<file path="config.mk">
export PLATFORM = asap7
export DESIGN_NAME = light_pwm_driver
export DESIGN_NICKNAME = d
export VERILOG_FILES = /design/src/rtl/light_pwm_driver.sv
export SDC_FILE = /design/constraint.sdc
export NUM_CORES = 1
export LEC_CHECK = 0
export ABC_AREA = 1
export BUFFER_PORTS_ARGS = -buffer_cell BUFx3_ASAP7_75t_R
export CORE_AREA = 1 1 9.6 9.8
export CORNER = WC
export CTS_BUF_LIST = BUFx4_ASAP7_75t_R BUFx8_ASAP7_75t_R
export DETAILED_ROUTE_END_ITERATION = 7
export DIE_AREA = 0 0 10.6 10.8
export GPL_TIMING_DRIVEN = 0
export PLACE_DENSITY = 0.67
export SKIP_LAST_GASP = 1
export SLEW_MARGIN = 10
export SYNTH_ARGS = -nofsm -noshare
export SYNTH_HDL_FRONTEND = slang
export SYNTH_SLANG_ARGS = --single-unit
</file>
<file path="constraint.sdc">
# times in ps, capacitances in fF
create_clock -name i_clk -period 523 [get_ports i_clk]
set_clock_uncertainty 20 [all_clocks]
set_input_delay 104.6 -clock i_clk [delete_from_list [all_inputs] [get_ports i_clk]]
set_output_delay 104.6 -clock i_clk [all_outputs]
set_load 2 [all_outputs]
</file>
<file path="src/rtl/light_pwm_driver.sv">
// ---------------------------------------------------------------------------
// light_pwm_driver
//
// Turns the stand-light FSM's 3-bit level (0..4, 5..7 read as 4) into an
// 8-bit PWM duty on a single LED pin. The duty fades toward the level's
// target by RAMP_STEP once per PWM period, and only at the period boundary.
// Because of this, a period is never cut short or stretched by a duty change.
//
// Parameters:
//   CLK_DIV   - clocks per PWM counter tick (1..65535)
//   RAMP_STEP - duty change applied per PWM period while ramping (1..255)
//
// Ports:
//   i_clk         - system clock
//   i_reset       - asynchronous, active-high reset
//   i_light_state - requested level from the light FSM
//   o_led         - PWM drive to the LED (registered)
//   o_duty        - current ramped duty (registered)
//   o_busy        - high while the duty differs from the target (registered)
// ---------------------------------------------------------------------------
module light_pwm_driver #(
    parameter int unsigned CLK_DIV   = 32'd100,
    parameter int unsigned RAMP_STEP = 32'd16
) (
    input  logic       i_clk,
    input  logic       i_reset,
    input  logic [2:0] i_light_state,
    output logic       o_led,
    output logic [7:0] o_duty,
    output logic       o_busy
);

    localparam logic [15:0] PRESC_LAST = 16'(CLK_DIV - 32'd1);
    localparam logic [8:0]  STEP9      = 9'(RAMP_STEP);

    typedef enum logic [1:0] {
        IDLE      = 2'b00,
        RAMP_UP   = 2'b01,
        RAMP_DOWN = 2'b10
    } ramp_state_t;

    logic [2:0]  lvl_r;
    logic [7:0]  target_s;
    logic [15:0] presc_r;
    logic        tick_s;
    logic [7:0]  pwm_cnt_r;
    logic        period_end_s;
    logic [7:0]  duty_r;
    logic [7:0]  duty_next_s;
    logic [8:0]  up_sum_s;
    logic [8:0]  dn_diff_s;
    ramp_state_t state_r;
    ramp_state_t state_next_s;
    logic        busy_r;
    logic        led_r;
    logic        led_next_s;

    // Input register: the level is sampled once per clock.
    always_ff @(posedge i_clk or posedge i_reset) begin
        if (i_reset) begin
            lvl_r <= 3'd0;
        end else begin
            lvl_r <= i_light_state;
        end
    end

    // Target duty for the registered level; out-of-range levels saturate to full.
    always_comb begin
        target_s = 8'd0;
        case (lvl_r)
            3'd0:    target_s = 8'd0;
            3'd1:    target_s = 8'd64;
            3'd2:    target_s = 8'd128;
            3'd3:    target_s = 8'd192;
            default: target_s = 8'd255;
        endcase
    end

    assign tick_s       = (presc_r == PRESC_LAST);
    assign period_end_s = tick_s && (pwm_cnt_r == 8'd255);

    // Prescaler: free-running 0..CLK_DIV-1; with CLK_DIV=1 it stays at 0 and ticks every clock.
    always_ff @(posedge i_clk or posedge i_reset) begin
        if (i_reset) begin
            presc_r <= 16'd0;
        end else if (tick_s) begin
            presc_r <= 16'd0;
        end else begin
            presc_r <= presc_r + 16'd1;
        end
    end

    // PWM phase counter, advanced once per prescaler tick and wrapping naturally at 255.
    always_ff @(posedge i_clk or posedge i_reset) begin
        if (i_reset) begin
            pwm_cnt_r <= 8'd0;
        end else if (tick_s) begin
            pwm_cnt_r <= pwm_cnt_r + 8'd1;
        end else begin
            pwm_cnt_r <= pwm_cnt_r;
        end
    end

    // Next duty: one clamped step toward the target, only at the end of a period.
    // The 9-bit sum/difference exposes overshoot past 255 or below 0 so it clamps instead of wrapping.
    always_comb begin
        duty_next_s = duty_r;
        up_sum_s    = {1'b0, duty_r} + STEP9;
        dn_diff_s   = {1'b0, duty_r} - STEP9;
        if (!period_end_s) begin
            duty_next_s = duty_r;
        end else if (duty_r < target_s) begin
            if (up_sum_s > {1'b0, target_s}) begin
                duty_next_s = target_s;
            end else begin
                duty_next_s = up_sum_s[7:0];
            end
        end else if (duty_r > target_s) begin
            if (dn_diff_s[8] || (dn_diff_s < {1'b0, target_s})) begin
                duty_next_s = target_s;
            end else begin
                duty_next_s = dn_diff_s[7:0];
            end
        end else begin
            duty_next_s = duty_r;
        end
    end

    // Duty register.
    always_ff @(posedge i_clk or posedge i_reset) begin
        if (i_reset) begin
            duty_r <= 8'd0;
        end else begin
            duty_r <= duty_next_s;
        end
    end

    // Ramp FSM next state: any state may move to any other, decided purely by duty vs target.
    always_comb begin
        state_next_s = state_r;
        if (duty_r == target_s) begin
            state_next_s = IDLE;
        end else if (duty_r < target_s) begin
            state_next_s = RAMP_UP;
        end else begin
            state_next_s = RAMP_DOWN;
        end
    end

    // Ramp FSM state and busy flag; busy is loaded from the next state so it tracks state exactly.
    always_ff @(posedge i_clk or posedge i_reset) begin
        if (i_reset) begin
            state_r <= IDLE;
            busy_r  <= 1'b0;
        end else begin
            state_r <= state_next_s;
            busy_r  <= (state_next_s != IDLE);
        end
    end

    // LED level: the 0 and 255 extremes are forced so they give a solid off/on with no PWM sliver.
    always_comb begin
        led_next_s = 1'b0;
        if (duty_r == 8'd0) begin
            led_next_s = 1'b0;
        end else if (duty_r == 8'd255) begin
            led_next_s = 1'b1;
        end else begin
            led_next_s = (pwm_cnt_r < duty_r);
        end
    end

    // LED output register.
    always_ff @(posedge i_clk or posedge i_reset) begin
        if (i_reset) begin
            led_r <= 1'b0;
        end else begin
            led_r <= led_next_s;
        end
    end

    assign o_led  = led_r;
    assign o_duty = duty_r;
    assign o_busy = busy_r;

endmodule

</file>
==> metrics.md, run 1 <==
| Metric | Value |
|---|---|
| Post-DRT Antenna Nets | 0 |
| Share of power burned in registers | 0.460 |
| # IOs | 15 |
| Placer's final routability congestion estimate | between 0.5 and 0.6 |
| DP HPWL | 378 µm |
| Layout Nets | roughly 290 |
| Vias per cell | between 5 and 6 |
| Number of synthesis warnings | 1 |
| Hold_ws | 28.1 ps |
| Cell Int Power | between 50 and 60 µW |
| Worst-Margin Slew | between 100 and 150 ps |
| Clk slew on worst S/H paths | slightly above 30 ps |
| Period minus WS final | slightly below 500 ps |
| Synth Instances | 222 |
| First-pass DRT Iterations | 2 |
| CTS Hold Buffers Added | 0 |
| Number of DRC markers in iteration 0 | 42 |
| Final Slew Violations | 0 |
| Worst EP required | between 500 and 600 ps |
| Capturing point of the worst reg2reg path | o_duty[6] |
| Post-synthesis sequential area ratio | 0.406 |
| CTS tree | built |
| Setup TNS | 0 ps |
| Critical Path Start Type | flip-flop |
| Synth-to-Final Area Change | 17.9% |
| Antenna cell count | 0 |
| Worst Path Max Fanout | 6 |
| Kind of critical path | reg2reg |
| CTS Buf Count | 5 |
| Number of fill cells in the layout | about 410 |
| R2r setup slk | about 37 ps |
| Starting density of the core | 0.431 |
| Clock buffer depth | 2 |
| Non-Filler Instances | between 300 and 400 |
| Leak | ~430 nW |
| Crit path DAT | 513 ps |
| Root buffer cell | BUFx4 |
| Flops & latches, synth | 34 |
| Placed insts | 334 |
| Final setup violating endpoints | 0 |
| Post-route core utilization | 0.508 |
| Unrepaired setup endpoints after global routing | false |
| Number of remaining DRC errors | 0 |
| Postcts setup bufs | 0 |
| Multi-input gate area | about 17 µm² |
| CP Capture Type | flip-flop |
| Outcome | complete, no violations |
| Mean Syn Cell Area | 0.143 µm² |
| Register Area | between 10 and 15 µm² |
| GRT Total Usage | 0.0554 |
| Gr ovfl total | 0 |
| Post-Route WL | 474 µm |
| Relative slew slack | 0.621 |
| PD cells | around 2100 nW/µm² |
| First-pass GRT wire length | 803 µm |
| FF-to-FF path depth | 9 |
| Worst skew pair latency | 78 ps |
| Die W | around 11 µm |
| Die Footprint | between 100 and 150 µm² |
| Combinational share of power | 0.085 |
| Mapped cell area | 31.8 µm² |
| Placed Area | between 30 and 40 µm² |
| Top FF cell, synth | DFFASRHQNx1 |
| Core Footprint | between 70 and 80 µm² |
| WL/cell | roughly 1.4 µm |
| Final Instance Area | around 37 µm² |
| Clock power frac | 0.456 |
| FMAX | ~2 GHz |
| Psw | between 20 and 25 µW |
| Clk sinks | 34 |
| Final worst path period share | 0.930 |
| Vias | between 1,500 and 2,000 |
| Share of layout cells above drive strength 1 | 0.287 |
| Largest net degree at the start of global routing | 19 |
| Vias in the first global route | ~1,800 |
| Post-CTS sizing | 0 |
| Worst r2r src | o_duty[5] |
| Final Hold Vio Count | 0 |
| Sw frac | 0.286 |
| Synth cell types | 32 |
| H-tree depth | 2 |
| Worst hold path class | in2async |
| # rows | 32 |
| Max-capacitance violation count | 0 |
| Worst VDD drop | around 970 µV |
| Fraction of registers with async set or reset after synthesis | 1.00 |
| Port Buf Inserts | 14 |
| Die height | around 11 µm |
## registers in the layout, indices dropped and copies added (netlist names)
register and count:
presc_r 16, o_duty 5, o_led 1, lvl_r 3
pwm_cnt_r 8, o_busy 1
## power by group through the flow
stage               sequential [mW]  clock, mW  combinational, mW
floorplan                    0.0379          0            0.00497
global placement             0.0380          0            0.00599
detailed placement           0.0379          0            0.00649
CTS                          0.0369     0.0375            0.00649
global route                 0.0369     0.0393            0.00725
finish                       0.0369     0.0366            0.00681
## worst max path at each step
stage / start / to / slack [ps] / depth (start not counted)
finish: o_duty[5] / o_duty[6] / 37 / 9
global route: lvl_r[2] / o_duty[2] / 19 / 9
CTS: o_duty[5] / o_duty[6] / 38 / 9
global placement: lvl_r[2] / o_duty[6] / 42 / 9
detailed placement: o_duty[5] / o_duty[6] / 42 / 9
floorplan: lvl_r[2] / o_duty[6] / 72 / 9
## through the flow
step / worst slack, ps / power, mW
after detailed placement: 41.9 / 0.0444
after global routing: 19.5 / 0.0835
final: 36.5 / 0.0804
after CTS: 37.5 / 0.0809
after global placement: 42.4 / 0.0439
after floorplan: 72.5 / 0.0429
## cell type report
class,count,share of cell area
clock buffers,6,0.0183
tie cells,34,0.0397
inverters,31,0.0401
plain buffers,9,0.0218
well taps,64,0.0498
repair buffers,18,0.0447
flip-flops and latches,34,0.344
multi-input cells,147,0.442
## placed cells by master, fill, tap and decap left out, types with 4 or more instances in the layout
master        n
DFFASRHQNx1  34
TIEHIx1      34
NOR2x1       33
INVx1        25
NAND2x1      21
BUFx3        15
XOR2x2       15
AO21x1       14
OAI21x1      10
BUFx2         9
AOI21x1       9
AND2x2        5
OA21x2        5
BUFx4         5
NAND2x2       4
INVx2         4
NAND3x1       4
## worst max-delay path, stage by stage, from the launching register on
cell and delay (ps):
DFFASRHQNx1 133, NOR2x2 48, NAND2x2 46, NOR2x1 32
OA21x2 46, AOI21x1 43, INVx2 23, NAND2x1 21
NAND2x1 19, AOI21x1 20
## cells by family (layout without fill, tap and decap cells)
group | Yosys count | in the layout | share of synthesized area
buffers and inverters | 40 | 64 | 0.0725
other | 1 | 34 | 0.00138
AOI/OAI and AO/OA | 44 | 44 | 0.150
xor gates and xnor gates | 18 | 18 | 0.0908
DFF | 34 | 34 | 0.406
and+or+nand+nor | 85 | 85 | 0.280
## per-layer routing
metal / part of all wire / up-vias / routed length (µm) / GRT usage
M7: 0 / - / 0 / 0
M6: 0 / 0 / 0 / 0
M5: 0.034 / 0 / 16 / 0.0196
M4: 0.038 / 17 / 18 / 0.0157
M3: 0.52 / 45 / 247 / 0.115
M2: 0.40 / 1092 / 191 / 0.120
M1: - / 776 / - / -
## cell usage after synthesis, types with 2 or more instances
library cell	n	area share
AND3x1	2	0.0055
NAND2x1	21	0.058
NAND2x2	4	0.018
NAND3x1	4	0.020
OA211x2	2	0.0073
AO21x1	14	0.039
AND2x2	5	0.014
XOR2x2	15	0.076
NOR2x1	33	0.091
NOR3x2	2	0.018
AOI21x1	9	0.033
INVx1	26	0.036
AOI22x1	2	0.0092
NOR2x2	3	0.014
OA21x2	5	0.016
OR3x1	3	0.0083
AND4x1	3	0.0096
XNOR2x2	3	0.015
INVx2	3	0.0055
DFFASRHQNx1	34	0.41
OR4x1	3	0.0096
BUFx6f	2	0.0092
OAI21x1	10	0.037
BUFx2	6	0.014
Note: power is estimated with default switching activity, not from simulation.
==> inputs of run 2 (changes only) <==
- ABC_AREA: 1 -> default
- CORE_AREA: 1 1 9.6 9.8 -> 1 1 9.1 9.3
- DIE_AREA: 0 0 10.6 10.8 -> 0 0 10.1 10.3
- PLACE_DENSITY: 0.67 -> 0.68
==> run 2 against run 1 <==
Against the previous run:
- total power is 2.2% higher
- via count decreased by 3.0%
- largest cell class unchanged
- non-clock buffer count rose by 8
- cell count is 11% lower
- largest power group is now the clock network
- critical endpoint is now presc_r[15]
- core utilization is 1.9 points higher
- sequential power hardly changed
- first-iteration DRC count is 14% higher
- highest routed layer unchanged
- synthesized area decreased by 11%
- clock power rose by 5.7%
- sequential share of layout area increased by 3.1 points
==> metrics.md, run 2 <==
| Metric | Value |
|---|---|
| Port Buf Inserts | 14 (unchanged) |
| CTS Buf Count | 5 (unchanged) |
| Psw | 24.2 µW (was 23.0 µW) |
| Simple-gate share of the synthesized area | 0.223 (was 0.280) |
| Clock power frac | 0.472 (was 0.456) |
| # rows | 30 (was 32) |
| Max reg flops | 16 (unchanged) |
| Gr ovfl total | 0 (unchanged) |
| Kind of critical path | reg2reg (unchanged) |
| Layout Nets | 250 (was 285) |
| Capturing point of the worst reg2reg path | presc_r[15] (was o_duty[6]) |
| Die height | 10.3 µm (was 10.8 µm) |
| Sw frac | 0.294 (was 0.286) |
| First-pass GRT wire length | 768 µm (was 803 µm) |
| M2 GRT Util | 0.139 (was 0.120) |
| Vias per cell | 6.14 (was 5.63) |
| Final worst path period share | 0.993 (was 0.930) |
| Synth Instances | 179 (was 222) |
| Largest family of logic cells by synthesized area | simple AND/OR/NAND/NOR gates (unchanged) |
| Share of layout cells above drive strength 1 | 0.380 (was 0.287) |
| Clk slew on worst S/H paths | 32 ps (was 31 ps) |
| WL M3 | 217 µm (was 247 µm) |
| XOR/XNOR share of the synthesized area | 0.102 (was 0.0908) |
| Grt M4 use | 0.0183 (was 0.0157) |
| Worst EP required | 552 ps (was 550 ps) |
| PD cells | 2390 nW/µm² (was 2140 nW/µm²) |
| Synth cell types | 30 (was 32) |
| Final Slew Violations | 0 (unchanged) |
| Mapped cell area | 28.2 µm² (was 31.8 µm²) |
| Crit path DAT | 549 ps (was 513 ps) |
| Yosys top cell by area | DFFASRHQNx1 (unchanged) |
| Clk sinks | 34 (unchanged) |
| First-pass DRT Iterations | 2 (unchanged) |
| Fraction of registers with async set or reset after synthesis | 1.00 (unchanged) |
| Worst skew pair latency | 79 ps (was 78 ps) |
| Combinational share of power | 0.080 (was 0.085) |
| Post-synthesis sequential area ratio | 0.458 (was 0.406) |
| # IOs | 15 (unchanged) |
| R2r setup slk | 4 ps (was 37 ps) |
| DP HPWL | 328 µm (was 378 µm) |
| Dominant cells by area after synthesis | DFFASRHQNx1, XOR2x2, OR3x1 (was DFFASRHQNx1, NOR2x1, XOR2x2) |
| Root buffer cell | BUFx4 (unchanged) |
| Final setup violating endpoints | 0 (unchanged) |
| Unrepaired setup endpoints after global routing | true (was false) |
| Number of synthesis warnings | 1 (unchanged) |
| Leak | 402 nW (was 432 nW) |
| Flops & latches, synth | 34 (unchanged) |
| Reg with most FFs | presc_r (unchanged) |
| Placer's final routability congestion estimate | 0.531 (was 0.525) |
| Outcome | complete, no violations (unchanged) |
| M4 WL | 40 µm (was 18 µm) |
| Top Usage Layer GRT | M2 (unchanged) |
| Critical Path Start Type | flip-flop (unchanged) |
| Number of remaining DRC errors | 0 (unchanged) |
| Worst VDD drop | 961 µV (was 970 µV) |
| Clock buffer depth | 2 (unchanged) |
| Number of DRC markers in iteration 0 | 48 (was 42) |
| Die Footprint | 104 µm² (was 114 µm²) |
| Die W | 10.1 µm (was 10.6 µm) |
| Worst r2r src | presc_r[2] (was o_duty[5]) |
| FF-to-FF path depth | 6 (was 9) |
| Worst hold path class | in2async (unchanged) |
| CP Capture Type | flip-flop (unchanged) |
| Mean Syn Cell Area | 0.157 µm² (was 0.143 µm²) |
| Worst-Margin Slew | 121 ps (about the same) |
| Antenna cell count | 0 (unchanged) |
| GRT Total Usage | 0.0578 (was 0.0554) |
| Post-route core utilization | 0.528 (was 0.508) |
| Top FF cell, synth | DFFASRHQNx1 (unchanged) |
| Starting density of the core | 0.432 (was 0.431) |
| Number of fill cells in the layout | 343 (was 414) |
| H-tree depth | 2 (unchanged) |
| Worst Path Max Fanout | 2 (was 6) |
| Vias | 1,872 (was 1,930) |
| WL/cell | 1.51 µm (was 1.38 µm) |
| Worst Slack Setup Final | 3.80 ps (was 36.5 ps) |
| Top cells by count, synth | DFFASRHQNx1, INVx1, XOR2x2, OR3x1, BUFx2 (was DFFASRHQNx1, NOR2x1, INVx1, NAND2x1, XOR2x2) |
| Adder-cell share of the synthesized area | 0.0140 (was 0) |
| CTS tree | built (unchanged) |
| Setup TNS | 0 ps (unchanged) |
| Most numerous cell in the Yosys netlist | DFFASRHQNx1 (unchanged) |
| Synth-to-Final Area Change | 22.1% (was 17.9%) |
| Max-capacitance violation count | 0 (unchanged) |
| Core Footprint | 65.2 µm² (was 73.7 µm²) |
| Compound-Gate Fraction of Synth Area | 0.157 (was 0.150) |
| Relative slew slack | 0.622 (was 0.621) |
| Period minus WS final | 519 ps (was 486 ps) |
| M3 Use GR | 0.105 (was 0.115) |
| Post-Route WL | 461 µm (was 474 µm) |
| Share of power burned in registers | 0.448 (was 0.460) |
| Post-DRT Antenna Nets | 0 (unchanged) |
| Vias in the first global route | 1,704 (was 1,826) |
| Commonest non-fill, non-tap cells in the layout | DFFASRHQNx1, TIEHIx1, BUFx2, XOR2x2, BUFx3 (was DFFASRHQNx1, TIEHIx1, NOR2x1, INVx1, NAND2x1) |
| Largest net degree at the start of global routing | 19 (unchanged) |
| FMAX | 1.93 GHz (was 2.06 GHz) |
| Area share of the largest cell type after synthesis | 0.458 (was 0.406) |
| Final Hold Vio Count | 0 (unchanged) |
| Wl on M2 | 191 µm (unchanged) |
| Cell Int Power | 57.5 µW (was 56.9 µW) |
| Setup slack after placement | -79.0 ps (was 41.9 ps) |
## run 2: cell types whose count changed in the layout (fill, tap and decap cells not counted), sizes merged, moves of 5 or more
| cell | delta |
|---|---|
| NAND2 | -17 |
| AOI21 | -7 |
| NOR2 | -28 |
| AO21 | -9 |
| OAI21 | -5 |
| OR2 | +6 |
| BUF | +8 |
| AND3 | +5 |
| INV | -16 |
| OR3 | +8 |
## run 2: what timing repair did
| action | 4_1_cts | 5_1_grt |
|---|---|---|
| setup buffers | 9 | 0 |
| resized for setup | 1 | 1 |
| pin swaps | 4 | 5 |
| hold endpoints to repair | 0 | 3 |
| cloned | 0 | 0 |
| setup endpoints to repair | 6 | 3 |
| hold buffers | 0 | 3 |
## run 2: layout make-up
cell class | count | area (µm²) | share of cell area
multi-input cells | 121 | 14.0 | 0.406
clock buffers | 6 | 0.685 | 0.0199
well taps | 60 | 1.75 | 0.0509
plain buffers | 8 | 0.583 | 0.0170
tie cells | 34 | 1.49 | 0.0432
repair buffers | 27 | 2.30 | 0.0670
clock inverters | 1 | 0.0729 | 0.00212
flip-flops and latches | 34 | 12.9 | 0.375
inverters | 14 | 0.656 | 0.0191
## run 2: worst max-delay path, cell delays in order, from the launching register on
cell         delay, ps
DFFASRHQNx1         97
OR5x1               83
OR3x1               51
OR4x1               67
OR4x1               66
OR3x1               54
XOR2x2              51
## run 2: worst max-delay path by stage
| stage | cells past startpoint | start | slack [ps] | end |
|---|---|---|---|---|
| global placement | 6 | presc_r[0] | -76 | presc_r[15] |
| floorplan | 6 | presc_r[0] | -54 | presc_r[15] |
| detailed placement | 6 | presc_r[0] | -79 | presc_r[15] |
| global route | 6 | presc_r[2] | -0.1 | presc_r[15] |
| finish | 6 | presc_r[2] | 4 | presc_r[15] |
| CTS | 7 | lvl_r[2] | 5 | o_duty[5] |
## run 2: per-layer routing
| metal | up-vias | part of all wire |
|---|---|---|
| M1 | 721 | - |
| M2 | 1047 | 0.41 |
| M3 | 94 | 0.47 |
| M4 | 10 | 0.087 |
| M5 | 0 | 0.026 |
| M6 | 0 | 0 |
| M7 | - | 0 |
## run 2: metrics by stage
stage / cells / power, mW / area (µm²) / hold slack (ps)
5_1_grt: 305 / 0.0851 / 34.4 / 24.2
6_report: 305 / 0.0821 / 34.4 / 25.8
2_1_floorplan: 212 / 0.0425 / 29.6 / 65.7
4_1_cts: 302 / 0.0824 / 34.2 / 0.675
3_3_place_gp: 286 / 0.0436 / 32.6 / 78.6
3_5_place_dp: 287 / 0.0440 / 32.8 / 80.1
## run 2: power groups by stage
stage                     registers, mW  logic, mW  clock network [mW]
final                            0.0368    0.00660              0.0387
after CTS                        0.0368    0.00627              0.0394
after detailed placement         0.0378    0.00625                   0
after global routing             0.0368    0.00712              0.0412
after floorplan                  0.0378    0.00475                   0
after global placement           0.0378    0.00582                   0
## run 2: cell families after synthesis
logic type,count (synthesis)
DFF,34
AOI/OAI and AO/OA,34
buffers and inverters,23
xor gates and xnor gates,18
other,1
adders and majority gates,3
and+or+nand+nor,66
==> inputs of run 3 (changes only) <==
--- a/constraint.sdc
+++ b/constraint.sdc
@@ -4,3 +4,3 @@
 set_input_delay 104.6 -clock i_clk [delete_from_list [all_inputs] [get_ports i_clk]]
 set_output_delay 104.6 -clock i_clk [all_outputs]
-set_load 2 [all_outputs]
+set_load 10 [all_outputs]
==> run 3 against run 2 <==
Against the previous run:
- setup slack worse by 1.2 ps
- sequential cell count unchanged
- register-to-register slack barely moved
- cell count grew 0.66%
- sequential share of layout area fell by 0.22 points
- clock-buffer cell count stayed put
- die area did not move
- worst hold slack worse by 3.5 ps
- sequential power barely moved
- final area grew 0.59%
- non-clock buffer count rose by 2
- fmax decreased by 0.23%
- critical endpoint unchanged
==> metrics.md, run 3 (same netlist as run 2, synthesis figures left out) <==
| Metric | Value |
|---|---|
| Gr ovfl total | 0 (unchanged) |
| # IOs | 15 (unchanged) |
| Die W | 10.1 µm (unchanged) |
| Period minus WS final | 520 ps (was 519 ps) |
| Root buffer cell | BUFx4 (unchanged) |
| Placer's final routability congestion estimate | 0.531 (about the same) |
| Worst hold path class | in2async (unchanged) |
| Worst VDD drop | 903 µV (was 961 µV) |
| Max-capacitance violation count | 0 (unchanged) |
| Vias | 1,866 (was 1,872) |
| Post-Route WL | 453 µm (was 461 µm) |
| Worst r2r src | presc_r[2] (unchanged) |
| Antenna cell count | 0 (unchanged) |
| Leak | 407 nW (was 402 nW) |
| CTS Buf Count | 5 (unchanged) |
| Sw frac | 0.294 (about the same) |
| Final Hold Vio Count | 0 (unchanged) |
| Clk slew on worst S/H paths | 32 ps (about the same) |
| Max incr delay on CP | 97 ps (about the same) |
| Placed insts | 287 (unchanged) |
| Share of power burned in registers | 0.447 (was 0.448) |
| Core Footprint | 65.2 µm² (unchanged) |
| Die Footprint | 104 µm² (unchanged) |
| CP delay by family, top | simple AND/OR/NAND/NOR gates (unchanged) |
| FF-to-FF path depth | 6 (unchanged) |
| PD cells | 2370 nW/µm² (was 2390 nW/µm²) |
| Post-DRT Antenna Nets | 0 (unchanged) |
| Die height | 10.3 µm (unchanged) |
| Largest net degree at the start of global routing | 19 (unchanged) |
| R2r setup slk | 3 ps (was 4 ps) |
| H-tree depth | 2 (unchanged) |
| # rows | 30 (unchanged) |
| First-pass DRT Iterations | 3 (was 2) |
| Worst Path Max Fanout | 2 (unchanged) |
| Number of DRC markers in iteration 0 | 33 (was 48) |
| Worst Path Buf+Inv | 0 (unchanged) |
| Outcome | complete, no violations (unchanged) |
| Clock power frac | 0.471 (was 0.472) |
| Clk sinks | 34 (unchanged) |
| FMAX | 1.92 GHz (was 1.93 GHz) |
| CP Capture Type | flip-flop (unchanged) |
| First-pass GRT wire length | 769 µm (was 768 µm) |
| Unrepaired setup endpoints after global routing | true (unchanged) |
| Max reg flops | 16 (unchanged) |
| Critical Path Start Type | flip-flop (unchanged) |
| Psw | 24.2 µW (about the same) |
| Relative slew slack | 0.662 (was 0.622) |
| Number of fill cells in the layout | 363 (was 343) |
| Slowest CP cell | DFFASRHQNx1 (unchanged) |
| Synth-to-Final Area Change | 22.8% (was 22.1%) |
| CTS tree | built (unchanged) |
| Starting density of the core | 0.432 (unchanged) |
| Number of remaining DRC errors | 0 (unchanged) |
| Share of layout cells above drive strength 1 | 0.393 (was 0.380) |
| Final setup violating endpoints | 0 (unchanged) |
| Kind of critical path | reg2reg (unchanged) |
| Final Slew Violations | 0 (unchanged) |
| Vias per cell | 6.08 (was 6.14) |
| Clock buffer depth | 2 (unchanged) |
| Worst skew pair latency | 79 ps (about the same) |
| Capturing point of the worst reg2reg path | presc_r[15] (unchanged) |
| Non-Filler Instances | 307 (was 305) |
| Setup TNS | 0 ps (unchanged) |
| Combinational share of power | 0.082 (was 0.080) |
| Port Buf Inserts | 14 (unchanged) |
| GRT Total Usage | 0.0570 (was 0.0578) |
| Commonest non-fill, non-tap cells in the layout | DFFASRHQNx1, TIEHIx1, BUFx2, XOR2x2, BUFx3 (unchanged) |
| WL/cell | 1.48 µm (was 1.51 µm) |
| Worst-Margin Slew | 108 ps (was 121 ps) |
| Critical Path, Cell by Cell | OR5x1 -> OR3x1 -> OR4x1 -> OR4x1 -> OR3x1 -> XOR2x2 (unchanged) |
| Crit path DAT | 549 ps (about the same) |
| Worst EP required | 552 ps (about the same) |
| Reg with most FFs | presc_r (unchanged) |
| Final worst path period share | 0.995 (was 0.993) |
| Cell Int Power | 57.6 µW (was 57.5 µW) |
| DP HPWL | 315 µm (was 328 µm) |
| Layout Nets | 252 (was 250) |
| Vias in the first global route | 1,671 (was 1,704) |
-- run 3: changes by cell type in the layout (fill, tap and decap cells not counted) --
cell,before,now
BUFx2,20,22
AND3x1,7,6
AND3x2,0,1
BUFx10,1,0
BUFx12,0,1
INVx1,11,10
INVx2,3,4
-- run 3: what timing repair did --
| item | 4_1_cts | 5_1_grt |
|---|---|---|
| setup buffers | 8 | 3 |
| hold buffers | 0 | 3 |
| pin swaps | 3 | 6 |
| hold endpoints to repair | 0 | 3 |
| setup endpoints to repair | 5 | 4 |
| resized for setup | 1 | 1 |
-- run 3: how the worst max path moves through the flow --
stage	depth (start not counted)	startpoint	endpoint	slack (ps)
after floorplan	6	presc_r[0]	presc_r[15]	-54
after global placement	6	presc_r[0]	presc_r[15]	-76
after detailed placement	6	presc_r[0]	presc_r[15]	-76
after CTS	6	presc_r[3]	presc_r[15]	-4
after global routing	6	presc_r[2]	presc_r[15]	-5
final	6	presc_r[2]	presc_r[15]	3
-- run 3: cell type report --
cell class / count / area, µm² / share of cell area
well taps: 60 / 1.75 / 0.0506
inverters: 14 / 0.671 / 0.0194
repair buffers: 29 / 2.48 / 0.0716
tie cells: 34 / 1.49 / 0.0430
clock inverters: 1 / 0.0729 / 0.00211
clock buffers: 6 / 0.685 / 0.0198
plain buffers: 8 / 0.583 / 0.0169
flip-flops and latches: 34 / 12.9 / 0.373
multi-input cells: 121 / 14.0 / 0.404
-- run 3: metrics by stage --
step                setup slack [ps]  power, mW  hold slack (ps)  utilization  area (µm²)
floorplan                      -54.2     0.0426             65.7            -        29.6
global placement               -75.6     0.0437             78.6        0.500        32.6
detailed placement             -76.2     0.0442             78.8        0.504        32.9
CTS                            -4.03     0.0822             2.05        0.524        34.1
global route                   -4.87     0.0851             24.4        0.531        34.6
finish                          2.58     0.0822             22.3        0.531        34.6
-- run 3: per-layer routing --
metal,vias to the layer above,global-route usage,routed length [µm]
M7,-,0,0
M6,0,0,0
M5,0,0.0183,9
M4,10,0.0211,46
M3,88,0.0998,214
M2,1043,0.143,183
M1,725,-,-
-- run 3: worst reg2reg max path, stage delays in order, from the launching register on --
cell         delay [ps]
DFFASRHQNx1          97
OR5x1                84
OR3x1                54
OR4x1                67
OR4x1                67
OR3x1                51
XOR2x2               51
-- run 3: power by group through the flow --
stage,clock [mW],sequential (mW),combinational (mW)
after CTS,0.0391,0.0368,0.00640
final,0.0387,0.0368,0.00674
after global routing,0.0411,0.0368,0.00723
after floorplan,0,0.0378,0.00485
after detailed placement,0,0.0378,0.00639
after global placement,0,0.0378,0.00590
